File: src/rtl/cpu_pipe_pkg.sv
// cpu_pipe_pkg: shared pipeline types and constants
// for the hazard/forwarding controller and its scoreboard
package cpu_pipe_pkg;

  localparam int MAX_AW      = 8;
  localparam int FWD_REGFILE = 0;
  localparam int STG_EX      = 0;
  localparam int STG_MEM1    = 1;

  typedef struct packed {
    logic              v;
    logic [MAX_AW-1:0] rd;
    logic              regwr;
    logic              memrd;
  } sb_entry_t;

  function automatic int depth_of(input int mem_lat);
    return mem_lat + 2;
  endfunction

endpackage

File: src/rtl/hz_stage_track.sv
// hz_stage_track: in-flight producer scoreboard,
// EX at index 0 through WB at index DEPTH-1
module hz_stage_track
  import cpu_pipe_pkg::*;
#(
  parameter int DEPTH = 3
) (
  input  logic                  clk_i,
  input  logic                  rst_i,
  input  logic                  hold_i,
  input  logic                  bubble_i,
  input  sb_entry_t             ent_i,
  output sb_entry_t [DEPTH-1:0] sb_o
);

  // shift producers one stage per advance; a stall injects an empty slot
  always_ff @(posedge clk_i) begin
    if (!rst_i) begin
      sb_o <= '0;
    end else if (!hold_i) begin
      sb_o[STG_EX] <= bubble_i ? '0 : ent_i;
      for (int s = STG_EX + 1; s < DEPTH; s++)
        sb_o[s] <= sb_o[s-1];
    end
  end

endmodule

File: src/rtl/hazard_fwd_ctrl.sv
// hazard_fwd_ctrl: stall, flush and forward-select control
// for the MIPS pipeline with MEM_LAT-cycle data memory
module hazard_fwd_ctrl
  import cpu_pipe_pkg::*;
#(
  parameter int REG_AW    = 5,
  parameter int MEM_LAT   = 1,
  parameter int ID_BRANCH = 1,
  parameter int SELW      = $clog2(depth_of(MEM_LAT) + 1)
) (
  input  logic              clk_i,
  input  logic              rst_i,
  input  logic              start_i,
  input  logic              id_valid_i,
  input  logic [REG_AW-1:0] id_rs_i,
  input  logic [REG_AW-1:0] id_rt_i,
  input  logic              id_rs_used_i,
  input  logic              id_rt_used_i,
  input  logic [REG_AW-1:0] id_rd_i,
  input  logic              id_regwr_i,
  input  logic              id_memrd_i,
  input  logic              id_branch_i,
  input  logic              br_taken_i,
  input  logic              mem_busy_i,
  output logic              pc_write_o,
  output logic              ifid_hold_o,
  output logic              ifid_flush_o,
  output logic              idex_bubble_o,
  output logic              pipe_hold_o,
  output logic [SELW-1:0]   ex_rs_sel_o,
  output logic [SELW-1:0]   ex_rt_sel_o,
  output logic [SELW-1:0]   id_rs_sel_o,
  output logic [SELW-1:0]   id_rt_sel_o,
  output logic [31:0]       stall_cnt_o
);

  localparam int   DEPTH = depth_of(MEM_LAT);
  localparam int   WB    = DEPTH - 1;
  localparam logic ID_BR = (ID_BRANCH != 0);

  typedef logic [MAX_AW-1:0] ra_t;

  sb_entry_t [DEPTH-1:0] sb;
  sb_entry_t             id_ent;
  ra_t                   rs_x;
  ra_t                   rt_x;
  ra_t                   ex_rs_q;
  ra_t                   ex_rt_q;
  logic                  hit;
  logic                  ld_stall;
  logic                  br_stall;
  logic                  stall;

  function automatic logic prod(input sb_entry_t e, input ra_t r);
    return e.v & e.regwr & (e.rd == r) & (r != '0);
  endfunction

  function automatic logic rdy(input sb_entry_t e, input int s);
    return !e.memrd || (s >= MEM_LAT + 1);
  endfunction

  // youngest matching producer wins, so scan oldest first
  function automatic logic [SELW-1:0] pick(
    input sb_entry_t [DEPTH-1:0] t,
    input ra_t                   r,
    input logic                  rdy_only
  );
    logic [SELW-1:0] sel;
    sel = SELW'(FWD_REGFILE);
    for (int s = WB; s >= STG_MEM1; s--)
      if (prod(t[s], r) && (!rdy_only || rdy(t[s], s)))
        sel = SELW'(s);
    return sel;
  endfunction

  assign rs_x = MAX_AW'(id_rs_i);
  assign rt_x = MAX_AW'(id_rt_i);

  // pack the ID instruction as a future producer
  always_comb begin
    id_ent       = '0;
    id_ent.v     = id_valid_i;
    id_ent.rd    = MAX_AW'(id_rd_i);
    id_ent.regwr = id_regwr_i;
    id_ent.memrd = id_memrd_i;
  end

  hz_stage_track #(
    .DEPTH (DEPTH)
  ) u_track (
    .clk_i    (clk_i),
    .rst_i    (rst_i),
    .hold_i   (mem_busy_i),
    .bubble_i (stall),
    .ent_i    (id_ent),
    .sb_o     (sb)
  );

  // detect producers whose result is not ready when the ID consumer needs it
  always_comb begin
    ld_stall = 1'b0;
    br_stall = 1'b0;
    hit      = 1'b0;
    for (int s = STG_EX; s < DEPTH; s++) begin
      hit = (id_rs_used_i & prod(sb[s], rs_x)) |
            (id_rt_used_i & prod(sb[s], rt_x));
      if (hit && sb[s].memrd && (s <= MEM_LAT - 1))
        ld_stall = 1'b1;
      if (hit && (sb[s].memrd ? (s <= MEM_LAT) : (s == STG_EX)))
        br_stall = 1'b1;
    end
  end

  assign stall = id_valid_i & ~mem_busy_i &
                 (ld_stall | (ID_BR & id_branch_i & br_stall));

  assign pipe_hold_o   = mem_busy_i;
  assign pc_write_o    = start_i & ~stall & ~mem_busy_i;
  assign ifid_hold_o   = stall | mem_busy_i;
  assign idex_bubble_o = stall;
  assign ifid_flush_o  = br_taken_i & ~stall & ~mem_busy_i;

  assign ex_rs_sel_o = pick(sb, ex_rs_q, 1'b0);
  assign ex_rt_sel_o = pick(sb, ex_rt_q, 1'b0);

  assign id_rs_sel_o = (ID_BR && id_valid_i && id_rs_used_i) ?
                       pick(sb, rs_x, 1'b1) : '0;
  assign id_rt_sel_o = (ID_BR && id_valid_i && id_rt_used_i) ?
                       pick(sb, rt_x, 1'b1) : '0;

  // EX consumer sources follow the instruction into EX; a bubble reads nothing
  always_ff @(posedge clk_i) begin
    if (!rst_i) begin
      ex_rs_q <= '0;
      ex_rt_q <= '0;
    end else if (!mem_busy_i) begin
      ex_rs_q <= (id_valid_i && id_rs_used_i && !stall) ? rs_x : '0;
      ex_rt_q <= (id_valid_i && id_rt_used_i && !stall) ? rt_x : '0;
    end
  end

  // saturating stall-cycle counter
  always_ff @(posedge clk_i) begin
    if (!rst_i)
      stall_cnt_o <= '0;
    else if (stall && (stall_cnt_o != 32'hFFFF_FFFF))
      stall_cnt_o <= stall_cnt_o + 32'd1;
  end

endmodule

File: config.mk
export PLATFORM = asap7
export DESIGN_NAME = hazard_fwd_ctrl
export DESIGN_NICKNAME = d
export VERILOG_FILES = /design/src/rtl/cpu_pipe_pkg.sv /design/src/rtl/hz_stage_track.sv /design/src/rtl/hazard_fwd_ctrl.sv
export SDC_FILE = /design/constraint.sdc
export NUM_CORES = 1
export LEC_CHECK = 0
export BUFFER_PORTS_ARGS = -buffer_cell BUFx2_ASAP7_75t_R
export CORE_MARGIN = 1.5
export CORE_UTILIZATION = 45
export CORNER = TC
export CTS_BUF_LIST = BUFx2_ASAP7_75t_R
export CTS_CLUSTER_DIAMETER = 10
export DETAILED_ROUTE_END_ITERATION = 8
export PLACE_DENSITY = 0.64
export SYNTH_ARGS = -nofsm -noshare
export SYNTH_HDL_FRONTEND = slang
export SYNTH_SLANG_ARGS = --single-unit
File: constraint.sdc
# times in ps, capacitances in fF
create_clock -name clk_i -period 600 [get_ports clk_i]
set_clock_uncertainty 20 [all_clocks]
set_input_delay 120 -clock clk_i [delete_from_list [all_inputs] [get_ports clk_i]]
set_output_delay 120 -clock clk_i [all_outputs]
set_load 2 [all_outputs]
After elaboration in Yosys (flattened, before gate mapping). Cells that the tools add are included.

Flip-flop bits (word level): 80. Bits in latches: 0. Bits in writable memories: 0. Bits in read-only memories: 0. Bits of input ports: 26. Memories kept: 0.

Add/subtract/negate cells: 1. $mul: 0. Divide/modulo/power cells: 0. $lt $le $gt $ge: 0. Eq/ne operators: 11. Shift operators: 0. Muxes and demuxes: 17. Bitwise gates (word level): 40. Reduce and logical (&&, ||, !) cells: 15.

Operator list (number): $eq 8x5->1 (6); $and 1x1->1 (34); $add 32x1->32 const B (1); $eq 8x8->1 (4); $ne 32x32->1 const B (1); $reduce_bool 8->1 (4); $mux 2 (10); $mux 11 (1); $mux 5 (2); $logic_and 1x1->1 (9); $mux 1 (4); $or 1x1->1 (4); $logic_not 1->1 (2); $not 1->1 (2).

Longest topological paths before layout. Gate-level depths: netlist (run 1).

Word-level depth: 13. Depth in mapped cells: 11. Mapped depth without buffers: 8.

By module. From an unflattened synthesis (run 1), not the netlist that was laid out.

Cell total of the unflattened synthesis: 526. Area, all modules: 64.823 um2.

By module, submodules not included: hazard_fwd_ctrl (times used 1, cells each 380, area each 45.417 um2); hz_stage_track (times used 1, cells each 146, area each 19.406 um2).

Worst setup path before layout (run 1). Ideal clock, no wire load.

Path kind: input port to output port. Start point: in id_rs_i[2]. End point: out idex_bubble_o. Arrival: 329.3 ps. Data required time: 460.0 ps. Setup slack: 130.7 ps. Cell stages on the path: 8. Buffers on the path: 2. Path through: XOR2x2 > AND4x1 > AOI22x1 > OR5x1 > AND2x2 > INVx1 > BUFx3 > BUFx6f.

Cells in the longest elaborated chain, start to end: 10.

Ends and longest elaborated chain: start: declaration (line hazard_fwd_ctrl.sv:15) `input logic [REG_AW-1:0] id_rs_i,`; $eq 8x5->1 (line hazard_fwd_ctrl.sv:55) `return e.v & e.regwr & (e.rd == r) & (r != '0);`; $and 1x1->1 (2 in a row) (line hazard_fwd_ctrl.sv:55); $and 1x1->1 (line hazard_fwd_ctrl.sv:105) `hit = (id_rs_used_i & prod(sb[s], rs_x)) |`; $or 1x1->1 (line hazard_fwd_ctrl.sv:105); $mux 1 / $logic_and 1x1->1 (equally long branches) (line hazard_fwd_ctrl.sv:109) `if (hit && (sb[s].memrd ? (s <= MEM_LAT) : (s == STG_EX)))`; $mux 1 (line hazard_fwd_ctrl.sv:109); $and 1x1->1 (line hazard_fwd_ctrl.sv:115) `(ld_stall | (ID_BR & id_branch_i & br_stall));`; $or 1x1->1 * (line hazard_fwd_ctrl.sv:115); $and 1x1->1 * (line hazard_fwd_ctrl.sv:114) `assign stall = id_valid_i & ~mem_busy_i &`; end: declaration (line hazard_fwd_ctrl.sv:28) `output logic idex_bubble_o,`.

Mark *: on every way between the ends. The rest lies on a longest branch, timed or not.

Worst setup path after layout (run 1).
Start point: in id_rt_i[2]. End point: out pc_write_o.

Cells in the longest elaborated chain, start to end: 13.

Ends and longest elaborated chain: start: declaration (line hazard_fwd_ctrl.sv:16) `input logic [REG_AW-1:0] id_rt_i,`; $eq 8x5->1 (line hazard_fwd_ctrl.sv:55); $and 1x1->1 (2 in a row) (line hazard_fwd_ctrl.sv:55); $and 1x1->1 (line hazard_fwd_ctrl.sv:106) `(id_rt_used_i & prod(sb[s], rt_x));`; $or 1x1->1 (line hazard_fwd_ctrl.sv:105); $mux 1 / $logic_and 1x1->1 (equally long branches) (line hazard_fwd_ctrl.sv:109); $mux 1 (line hazard_fwd_ctrl.sv:109); $and 1x1->1 (line hazard_fwd_ctrl.sv:115); $or 1x1->1 * (line hazard_fwd_ctrl.sv:115); $and 1x1->1 * (line hazard_fwd_ctrl.sv:114); $not 1->1 * (line hazard_fwd_ctrl.sv:118) `assign pc_write_o = start_i & ~stall & ~mem_busy_i;`; $and 1x1->1 * (2 in a row) (line hazard_fwd_ctrl.sv:118); end: declaration (line hazard_fwd_ctrl.sv:25) `output logic pc_write_o,`.

Marked as above.

==> impl_metrics.yaml, run 1 <==
clocking:
  cts_root_buf: "BUFx2"
  cts_tree: "done"
  clk_latency_ps: 64
  cts_inserted_buffers: 9
  cts.clk_slew.worst_paths_ps: 33
  post-cts-setup-buffers: 0
  cts.path.max_buffers: 2
  post_cts_resized: 0
  clkSinkCount: 65
  htreeDepth: 3
  cts_hold_buf: 0
final_layout:
  final_common_cell: "BUFx2"
  synthToLayoutAreaGrowth_pct: 11.5
  fin_cells: 592
  drive_gt1_frac: 0.420
  layout_common_cells: "BUFx2, INVx1, DFFHQNx1, XOR2x2, OA211x2"
  postLayoutCoreUtil: 0.511
  diodes: 0
  final_nets: 532
  nFillCells: 704
grt:
  m3_usage: 0.139
  busiest_layer: "M2"
  grt_pass1_vias: 3929
  m2_usage: 0.176
  overflow: 0
  grt_pass1_wl_um: 2000
  grt_util_all_layers: 0.0748
  grt_max_degree: 61
  use_m4: 0.0247
floorplanning:
  die_x_um: 14.3
  start_util: 0.459
  dieArea_um2: 203
  ios: 71
  die_h_um: 14.3
  row_count: 41
  core_area_um2: 124
yosys:
  avgSynthCellArea_um2: 0.127
  ys_types: 37
  synthSimpleGateAreaFrac: 0.256
  synth-adder-area-share: 0
  synth-warning-count: 1
  synth_flop_cell: "DFFHQNx1"
  ys_async_sr_fraction: 0
  synth_comb_area_leader: "simple AND/OR/NAND/NOR gates"
  syn-num-nets: 476
  ys_seq_area_frac: 0.332
  syn_inst: 450
  synth_xor_area_frac: 0.138
  synth_compound_area_frac: 0.183
  synth_seq_cells: 65
  netlist_area_um2: 57.0
sta:
  maxSlewViolCount: 0
  fin_setup_tns_ps: 0
  fin_crit_sh: 0.819
  max_freq_mhz: 2040
  setup_viol: 0
  min_period_ps: 491
  relSlewSlack: 0.393
  hold_viol: 0
  rsz0062_at_grt: "no"
  worst_slew_pin_slew_ps: 194
setup_path:
  cp.required_ps: 460
  path_max_fanout: 5
  critPathLaunchType: "input port"
  crit_arrival_ps: 351
  end_kind: "output pin"
  crit_type: "input port to output pin"
routing:
  vias: 4355
  wire_per_inst_um: 2.14
  dr.pass1.iters: 2
  drt_wl_total_um: 1260
  drt_iter0_drc: 139
  drc: 0
  viasPerCell: 7.36
  postRouteAntennaNets: 0
power:
  sw_frac_of_total: 0.275
  leakage_nw: 56.4
  p_int_uw: 173
  seqPwrFrac: 0.570
  combPwrFrac: 0.155
  power_density_mw_per_mm2: 3760
  p_sw_uw: 65.6
  clkPwrFrac: 0.275
  vdd_ir_drop_max_mv: 1.78
placement:
  gp_congestion: 0.533
  numPortBuffers: 70
  hpwl_um: 934
  dp.cells: 577
worst_hold_path:
  worstHoldPathType: "flop to flop"
flow_run:
  drv_cap: 0
run_status:
  outcome: "completed"
==> through the flow <==
step / power [mW] / cell area [um^2] / hold slack [ps] / worst slack (ps)
floorplan: 0.171 / 57.0 / 34.3 / 131
global placement: 0.178 / 62.5 / 36.1 / 109
detailed placement: 0.179 / 62.5 / 36.7 / 105
CTS: 0.240 / 63.6 / 36.2 / 109
global route: 0.246 / 63.6 / 37.8 / 96.4
finish: 0.239 / 63.6 / 36.4 / 109
==> power groups by stage <==
stage | clock (mW) | combinational, mW | sequential (mW)
5_1_grt | 0.0710 | 0.0385 | 0.136
4_1_cts | 0.0665 | 0.0370 | 0.136
3_3_place_gp | 0 | 0.0367 | 0.142
6_report | 0.0657 | 0.0371 | 0.136
3_5_place_dp | 0 | 0.0368 | 0.142
2_1_floorplan | 0 | 0.0318 | 0.139
==> cells by family (layout without fill, tap and decap cells) <==
kind of cell,count (synthesis),count (layout)
AOI/OAI and AO/OA,90,90
DFF,65,65
and+or+nand+nor,152,152
buffers and inverters,94,154
xor gates and xnor gates,49,49
==> flip-flops by register name, summed over array words and instances, names as in the netlist <==
name          cells
stall_cnt_o      32
ex_rt_q           5
ex_rs_q           5
u_track.sb_o     23
==> area by class of cell <==
class / instances / area, um^2 / share of cell area
multi-input combinational: 291 / 32.9 / 0.517
clock inverter: 4 / 0.262 / 0.00413
tap: 82 / 2.39 / 0.0376
inverter: 65 / 2.84 / 0.0447
sequential: 65 / 19.0 / 0.298
timing repair buffer: 74 / 5.45 / 0.0857
clock buffer: 11 / 0.802 / 0.0126
==> worst max-delay path: stages <==
cell,delay [ps]
BUFx2,23
OR5x1,60
AND3x1,27
AOI22x1,17
OR5x1,24
AND2x2,28
AND3x1,27
BUFx2,22
==> Yosys cell counts, types with 3 or more instances <==
| library cell | number | share of area |
|---|---|---|
| AND2x2 | 15 | 0.023 |
| AND3x1 | 28 | 0.043 |
| AND4x1 | 14 | 0.025 |
| AND4x2 | 3 | 0.0061 |
| AND5x1 | 3 | 0.0061 |
| AO21x1 | 18 | 0.028 |
| AO32x1 | 10 | 0.020 |
| AOI211x1 | 3 | 0.0092 |
| AOI22x1 | 3 | 0.0077 |
| BUFx2 | 23 | 0.029 |
| BUFx3 | 3 | 0.0046 |
| DFFHQNx1 | 65 | 0.33 |
| INVx1 | 65 | 0.050 |
| NAND2x1 | 22 | 0.034 |
| NOR2x1 | 17 | 0.026 |
| NOR3x1 | 3 | 0.0084 |
| OA211x2 | 32 | 0.065 |
| OA21x2 | 14 | 0.025 |
| OAI21x1 | 4 | 0.0082 |
| OR2x2 | 3 | 0.0046 |
| OR3x1 | 16 | 0.025 |
| OR4x1 | 12 | 0.021 |
| OR5x1 | 8 | 0.016 |
| XNOR2x2 | 15 | 0.042 |
| XOR2x2 | 34 | 0.096 |
==> path summary, 6_finish.rpt <==
check | endpoint | slack (ps) | depth (start not counted) | from
max | pc_write_o | 109 | 8 | id_rt_i[2]
min | stall_cnt_o[31]$_SDFFE_PN0P_ | 36 | 1 | stall_cnt_o[31]$_SDFFE_PN0P_
max reg2reg | stall_cnt_o[24]$_SDFFE_PN0P_ | 166 | 7 | stall_cnt_o[0]$_SDFFE_PN0P_
min reg2reg | stall_cnt_o[31]$_SDFFE_PN0P_ | 36 | 1 | stall_cnt_o[31]$_SDFFE_PN0P_
==> metal layers <==
layer / up-vias / wire length, um
M1: 1671 / -
M2: 2378 / 524
M3: 257 / 591
M4: 49 / 97
M5: 0 / 50
M6: 0 / 0
M7: - / 0
No activity file was read; power rests on OpenSTA's default activity.
==> inputs of run 2 (changes only) <==
==> constraint.sdc (replaced) <==
# times in ps, capacitances in fF
create_clock -name clk_i -period 460 [get_ports clk_i]
set_clock_uncertainty 20 [all_clocks]
set_input_delay 92 -clock clk_i [delete_from_list [all_inputs] [get_ports clk_i]]
set_output_delay 92 -clock clk_i [all_outputs]
set_load 2 [all_outputs]
==> run 2 against run 1 <==
Net effect:
- sequential share of layout area down 0.26 points
- first-iteration DRC count fell by 54%
- clock power up 34%
- setup slack worse by 100 ps
- core utilization rose by 0.66 points
- die area is the same
- wire length up 1.9%
- clock-buffer cell count is 2 lower
==> impl_metrics.yaml, run 2 (synthesis results as in run 1) <==
run_status:
  outcome: "completed"
clocking:
  cts.path.max_buffers: 2
  cts.clk_slew.worst_paths_ps: 35
  cts_tree: "done"
  cts_inserted_buffers: 9
  clkSinkCount: 65
  clk_latency_ps: 66
  cts_hold_buf: 0
  cts_root_buf: "BUFx2"
  htreeDepth: 3
grt:
  grt_pass1_vias: 4038
  use_m4: 0.0245
  m3_usage: 0.143
  m2_usage: 0.176
  grt_max_degree: 50
  busiest_layer: "M2"
  grt_pass1_wl_um: 2040
  overflow: 0
  grt_util_all_layers: 0.0763
final_layout:
  largest_reg_flops: 32
  diodes: 0
  regMostFlops: "stall_cnt_o"
  layout_common_cells: "BUFx2, INVx1, DFFHQNx1, XOR2x2, OA211x2"
  top_regs: "stall_cnt_o: 32 flops, u_track.sb_o: 23 flops"
  final_nets: 537
  final_common_cell: "BUFx2"
  postLayoutCoreUtil: 0.518
  fin_cells: 598
  synthToLayoutAreaGrowth_pct: 12.9
  drive_gt1_frac: 0.438
setup_path:
  end_kind: "output pin"
  cp.required_ps: 348
  crit_type: "flop to output pin"
  crit_path_max_incr_delay_ps: 73
  critPathLaunchType: "flop"
  cp_cell_sequence: "XOR2x2 -> AND4x1 -> AOI22x1 -> OR5x1 -> AND2x4 -> AND3x1 -> BUFx3"
  slowest_stage: "DFFHQNx1"
  crit_arrival_ps: 343
  path_max_fanout: 5
power:
  vdd_ir_drop_max_mv: 1.75
  p_total_uw: 315
  leakage_nw: 58.3
  power_density_mw_per_mm2: 4890
floorplanning:
  ios: 71
  start_util: 0.459
  dieArea_um2: 203
  core_area_um2: 124
  row_count: 41
  die_x_um: 14.3
  die_h_um: 14.3
routing:
  postRouteAntennaNets: 0
  drt_wl_total_um: 1290
  drc: 0
  wire_per_inst_um: 2.15
  dr.pass1.iters: 2
  viasPerCell: 7.23
  vias: 4324
  drt_iter0_drc: 64
sta:
  max_freq_mhz: 2200
  fin_crit_sh: 0.989
  maxSlewViolCount: 0
  worst_slew_pin_slew_ps: 152
  setup_viol: 0
  relSlewSlack: 0.525
  min_period_ps: 455
  rsz0062_at_grt: "yes"
  hold_viol: 0
placement:
  hpwl_um: 956
  dp.cells: 580
  numPortBuffers: 70
  gp_congestion: 0.534
flow_run:
  drv_cap: 0
worst_hold_path:
  worstHoldPathType: "input port to flop"
-- run 2: cell count changes in the layout (fill, tap and decap cells not counted), moves of 2 or more --
cell,before,now
BUFx2,81,76
DFFHQNx2,0,5
BUFx3,4,10
BUFx6f,0,2
INVx4,0,2
DFFHQNx1,65,60
INVx2,2,5
-- run 2: stage by stage --
step           cell area [um^2]  hold slack, ps  setup WS, ps  TNS (ps)
2_1_floorplan              57.0            34.3          46.7         0
5_1_grt                    64.4            27.7         -7.27     -16.8
6_report                   64.4            34.0          4.88         0
3_5_place_dp               62.9            37.2          8.81         0
3_3_place_gp               62.9            36.5          12.8         0
4_1_cts                    64.4            30.8          3.58         0
-- run 2: area by class of cell --
class,count,area (um^2)
clock buffers,9,0.656
clock inverters,7,0.481
fillers,664,59.9
inverters,65,2.86
multi-input cells,291,33.0
flip-flops and latches,65,19.0
well taps,82,2.39
repair buffers,79,6.05
-- run 2: power by group --
group,leakage [nW],switching (mW),internal [mW]
registers,14.6,0.00693,0.171
clock network,1.10,0.0634,0.0247
logic,42.5,0.0197,0.0294
-- run 2: worst paths after layout --
kind                                              startpoint                            to  slack, ps  cells after the start
worst max-delay path            u_track.sb_o[4]$_SDFFE_PN0N_                  ifid_flush_o          5                      7
worst min-delay path                              id_rt_i[3]       ex_rt_q[3]$_SDFFE_PN0N_         34                      2
worst max register to register   stall_cnt_o[4]$_SDFFE_PN0P_  stall_cnt_o[13]$_SDFFE_PN0P_         43                      8
worst min register to register  stall_cnt_o[31]$_SDFFE_PN0P_  stall_cnt_o[31]$_SDFFE_PN0P_         37                      1
-- run 2: repair_timing --
action / CTS / global route
hold endpoints to repair: 0 / 0
setup buffers: 2 / 0
setup endpoints to repair: 3 / 4
resized for setup: 7 / 3
cloned: 0 / 0
-- run 2: critical path: cells and delay by family (launching register included) --
kind | cells | cell delay (ps)
buffers and inverters | 1 | 19
XOR/XNOR | 1 | 41
AND/OR/NAND/NOR | 4 | 129
AO/OA/AOI/OAI | 1 | 15
flip-flops | 1 | 73
-- run 2: layer usage --
metal  part of all wire  routed length [um]
M2                 0.42                 536
M3                 0.46                 592
M4                0.082                 105
M5                0.041                  53
M6                    0                   0
M7                    0                   0
==> inputs of run 3 (changes only) <==
--- a/config.mk
+++ b/config.mk
@@ -12,7 +12,9 @@
 export CTS_BUF_LIST = BUFx2_ASAP7_75t_R
 export CTS_CLUSTER_DIAMETER = 10
 export DETAILED_ROUTE_END_ITERATION = 8
+export GPL_ROUTABILITY_DRIVEN = 1
 export PLACE_DENSITY = 0.64
+export SETUP_SLACK_MARGIN = 50.0
 export SYNTH_ARGS = -nofsm -noshare
 export SYNTH_HDL_FRONTEND = slang
 export SYNTH_SLANG_ARGS = --single-unit
==> run 3 against run 2 <==
Net effect:
- core utilization increased by 1.4 points
- largest power group unchanged
- critical endpoint is now pc_write_o
- total power increased by 0.93%
- via count increased by 1.2%
- clock power about the same
- setup slack got worse by 0.19 ps
==> impl_metrics.yaml, run 3 (synthesis results as in run 1) <==
run_status:
  outcome: "completed"
routing:
  wire_per_inst_um: 2.10
  drt_iter0_drc: 123
  postRouteAntennaNets: 0
  drc: 0
  drt_wl_total_um: 1290
  dr.pass1.iters: 4
  viasPerCell: 7.12
  vias: 4378
setup_path:
  cp.required_ps: 348
  critPathLaunchType: "flop"
  crit_arrival_ps: 343
  reg2reg_depth: 7
  end_kind: "output pin"
  crit_type: "flop to output pin"
  path_max_fanout: 5
grt:
  grt_util_all_layers: 0.0769
  grt_pass1_vias: 4035
  m2_usage: 0.178
  m3_usage: 0.144
  overflow: 0
  grt_pass1_wl_um: 2030
  busiest_layer: "M2"
  use_m4: 0.0245
  grt_max_degree: 50
sta:
  setup_viol: 0
  relSlewSlack: 0.575
  min_period_ps: 455
  fin_crit_sh: 0.990
  worst_slew_pin_slew_ps: 136
  fin_setup_tns_ps: 0
  rsz0062_at_grt: "yes"
  max_freq_mhz: 2200
  maxSlewViolCount: 0
  hold_viol: 0
  hold-worst-slack_ps: 32.5
clocking:
  cts.clk_slew.worst_paths_ps: 35
  htreeDepth: 3
  clk_latency_ps: 66
  cts_root_buf: "BUFx2"
  cts_tree: "done"
  cts_inserted_buffers: 9
  cts.path.max_buffers: 2
  clkSinkCount: 65
floorplanning:
  row_count: 41
  die_x_um: 14.3
  ios: 71
  core_area_um2: 124
  die_h_um: 14.3
  dieArea_um2: 203
  start_util: 0.459
power:
  power_density_mw_per_mm2: 4800
  vdd_ir_drop_max_mv: 2.15
  leakage_nw: 62.0
final_layout:
  drive_gt1_frac: 0.456
  layout_common_cells: "BUFx2, INVx1, DFFHQNx1, XOR2x2, BUFx3"
  synthToLayoutAreaGrowth_pct: 16.1
  diodes: 0
  largest_reg_flops: 32
  regMostFlops: "stall_cnt_o"
  final_nets: 554
  multi_input_area_um2: 33.0
  final_common_cell: "BUFx2"
  nFillCells: 689
  seqCellArea_um2: 19.0
  fin_cells: 615
  top_regs: "stall_cnt_o: 32 flops, u_track.sb_o: 23 flops"
  postLayoutCoreUtil: 0.532
placement:
  gp_congestion: 0.572
  dp.cells: 580
  numPortBuffers: 70
  hpwl_um: 952
worst_hold_path:
  worstHoldPathType: "input port to flop"
  hold_depth: 2
flow_run:
  drv_cap: 0
==> run 3: cell count changes in the layout (fill, tap and decap cells not counted) <==
cell     delta
BUFx2       -7
BUFx3      +23
BUFx4f      +1
BUFx6f      +2
INVx1       +1
INVx2       -1
INVx4       -2
NAND2x1     -1
NAND2x2     +1
==> run 3: area by class of cell <==
class | count | share of cell area
Multi-Input combinational cell | 291 | 0.499
Clock buffer | 11 | 0.0121
Inverter | 65 | 0.0430
Tap cell | 82 | 0.0361
Sequential cell | 65 | 0.287
Clock inverter | 5 | 0.00463
Timing Repair Buffer | 96 | 0.118
==> run 3: what timing repair did <==
item | 4_1_cts | 5_1_grt
resized for setup | 18 | 4
endpoints found under the setup margin | 12 | 26
setup buffers | 14 | 5
hold buffers | 0 | 0
pin swaps | 13 | 13
==> run 3: stage by stage <==
stage	power (mW)	instance area (um^2)	setup WS [ps]
6_report	0.318	66.2	4.69
5_1_grt	0.327	66.2	-6.38
4_1_cts	0.318	65.6	3.93
3_5_place_dp	0.233	62.9	1.70
3_3_place_gp	0.233	62.9	5.54
2_1_floorplan	0.223	57.1	51.1
==> run 3: layer usage <==
metal  wire length (um)  share of wire
M6                    0              0
M7                    0              0
M4                  106          0.082
M2                  528           0.41
M5                   60          0.046
M3                  598           0.46
==> run 3: worst max-delay path: stages, from the launching register on <==
cell and delay, ps:
DFFHQNx1 73, XOR2x2 41, AND4x1 33, AOI22x1 14, OR5x1 51, AND2x4 25
AND3x1 20, BUFx3 21
==> run 3: worst paths after layout <==
check | start | to | slack (ps)
worst max-delay path | u_track.sb_o[5]$_SDFFE_PN0N_ | pc_write_o | 5
worst min-delay path | id_rs_i[4] | ex_rs_q[4]$_SDFFE_PN0N_ | 32
worst max register to register | stall_cnt_o[3]$_SDFFE_PN0P_ | stall_cnt_o[16]$_SDFFE_PN0P_ | 60
worst min register to register | stall_cnt_o[31]$_SDFFE_PN0P_ | stall_cnt_o[31]$_SDFFE_PN0P_ | 37
==> run 3: report_power, final <==
group          internal (mW)  switching, mW
clock network         0.0268         0.0609
logic                 0.0318         0.0212
registers              0.171        0.00626
total                  0.229         0.0884
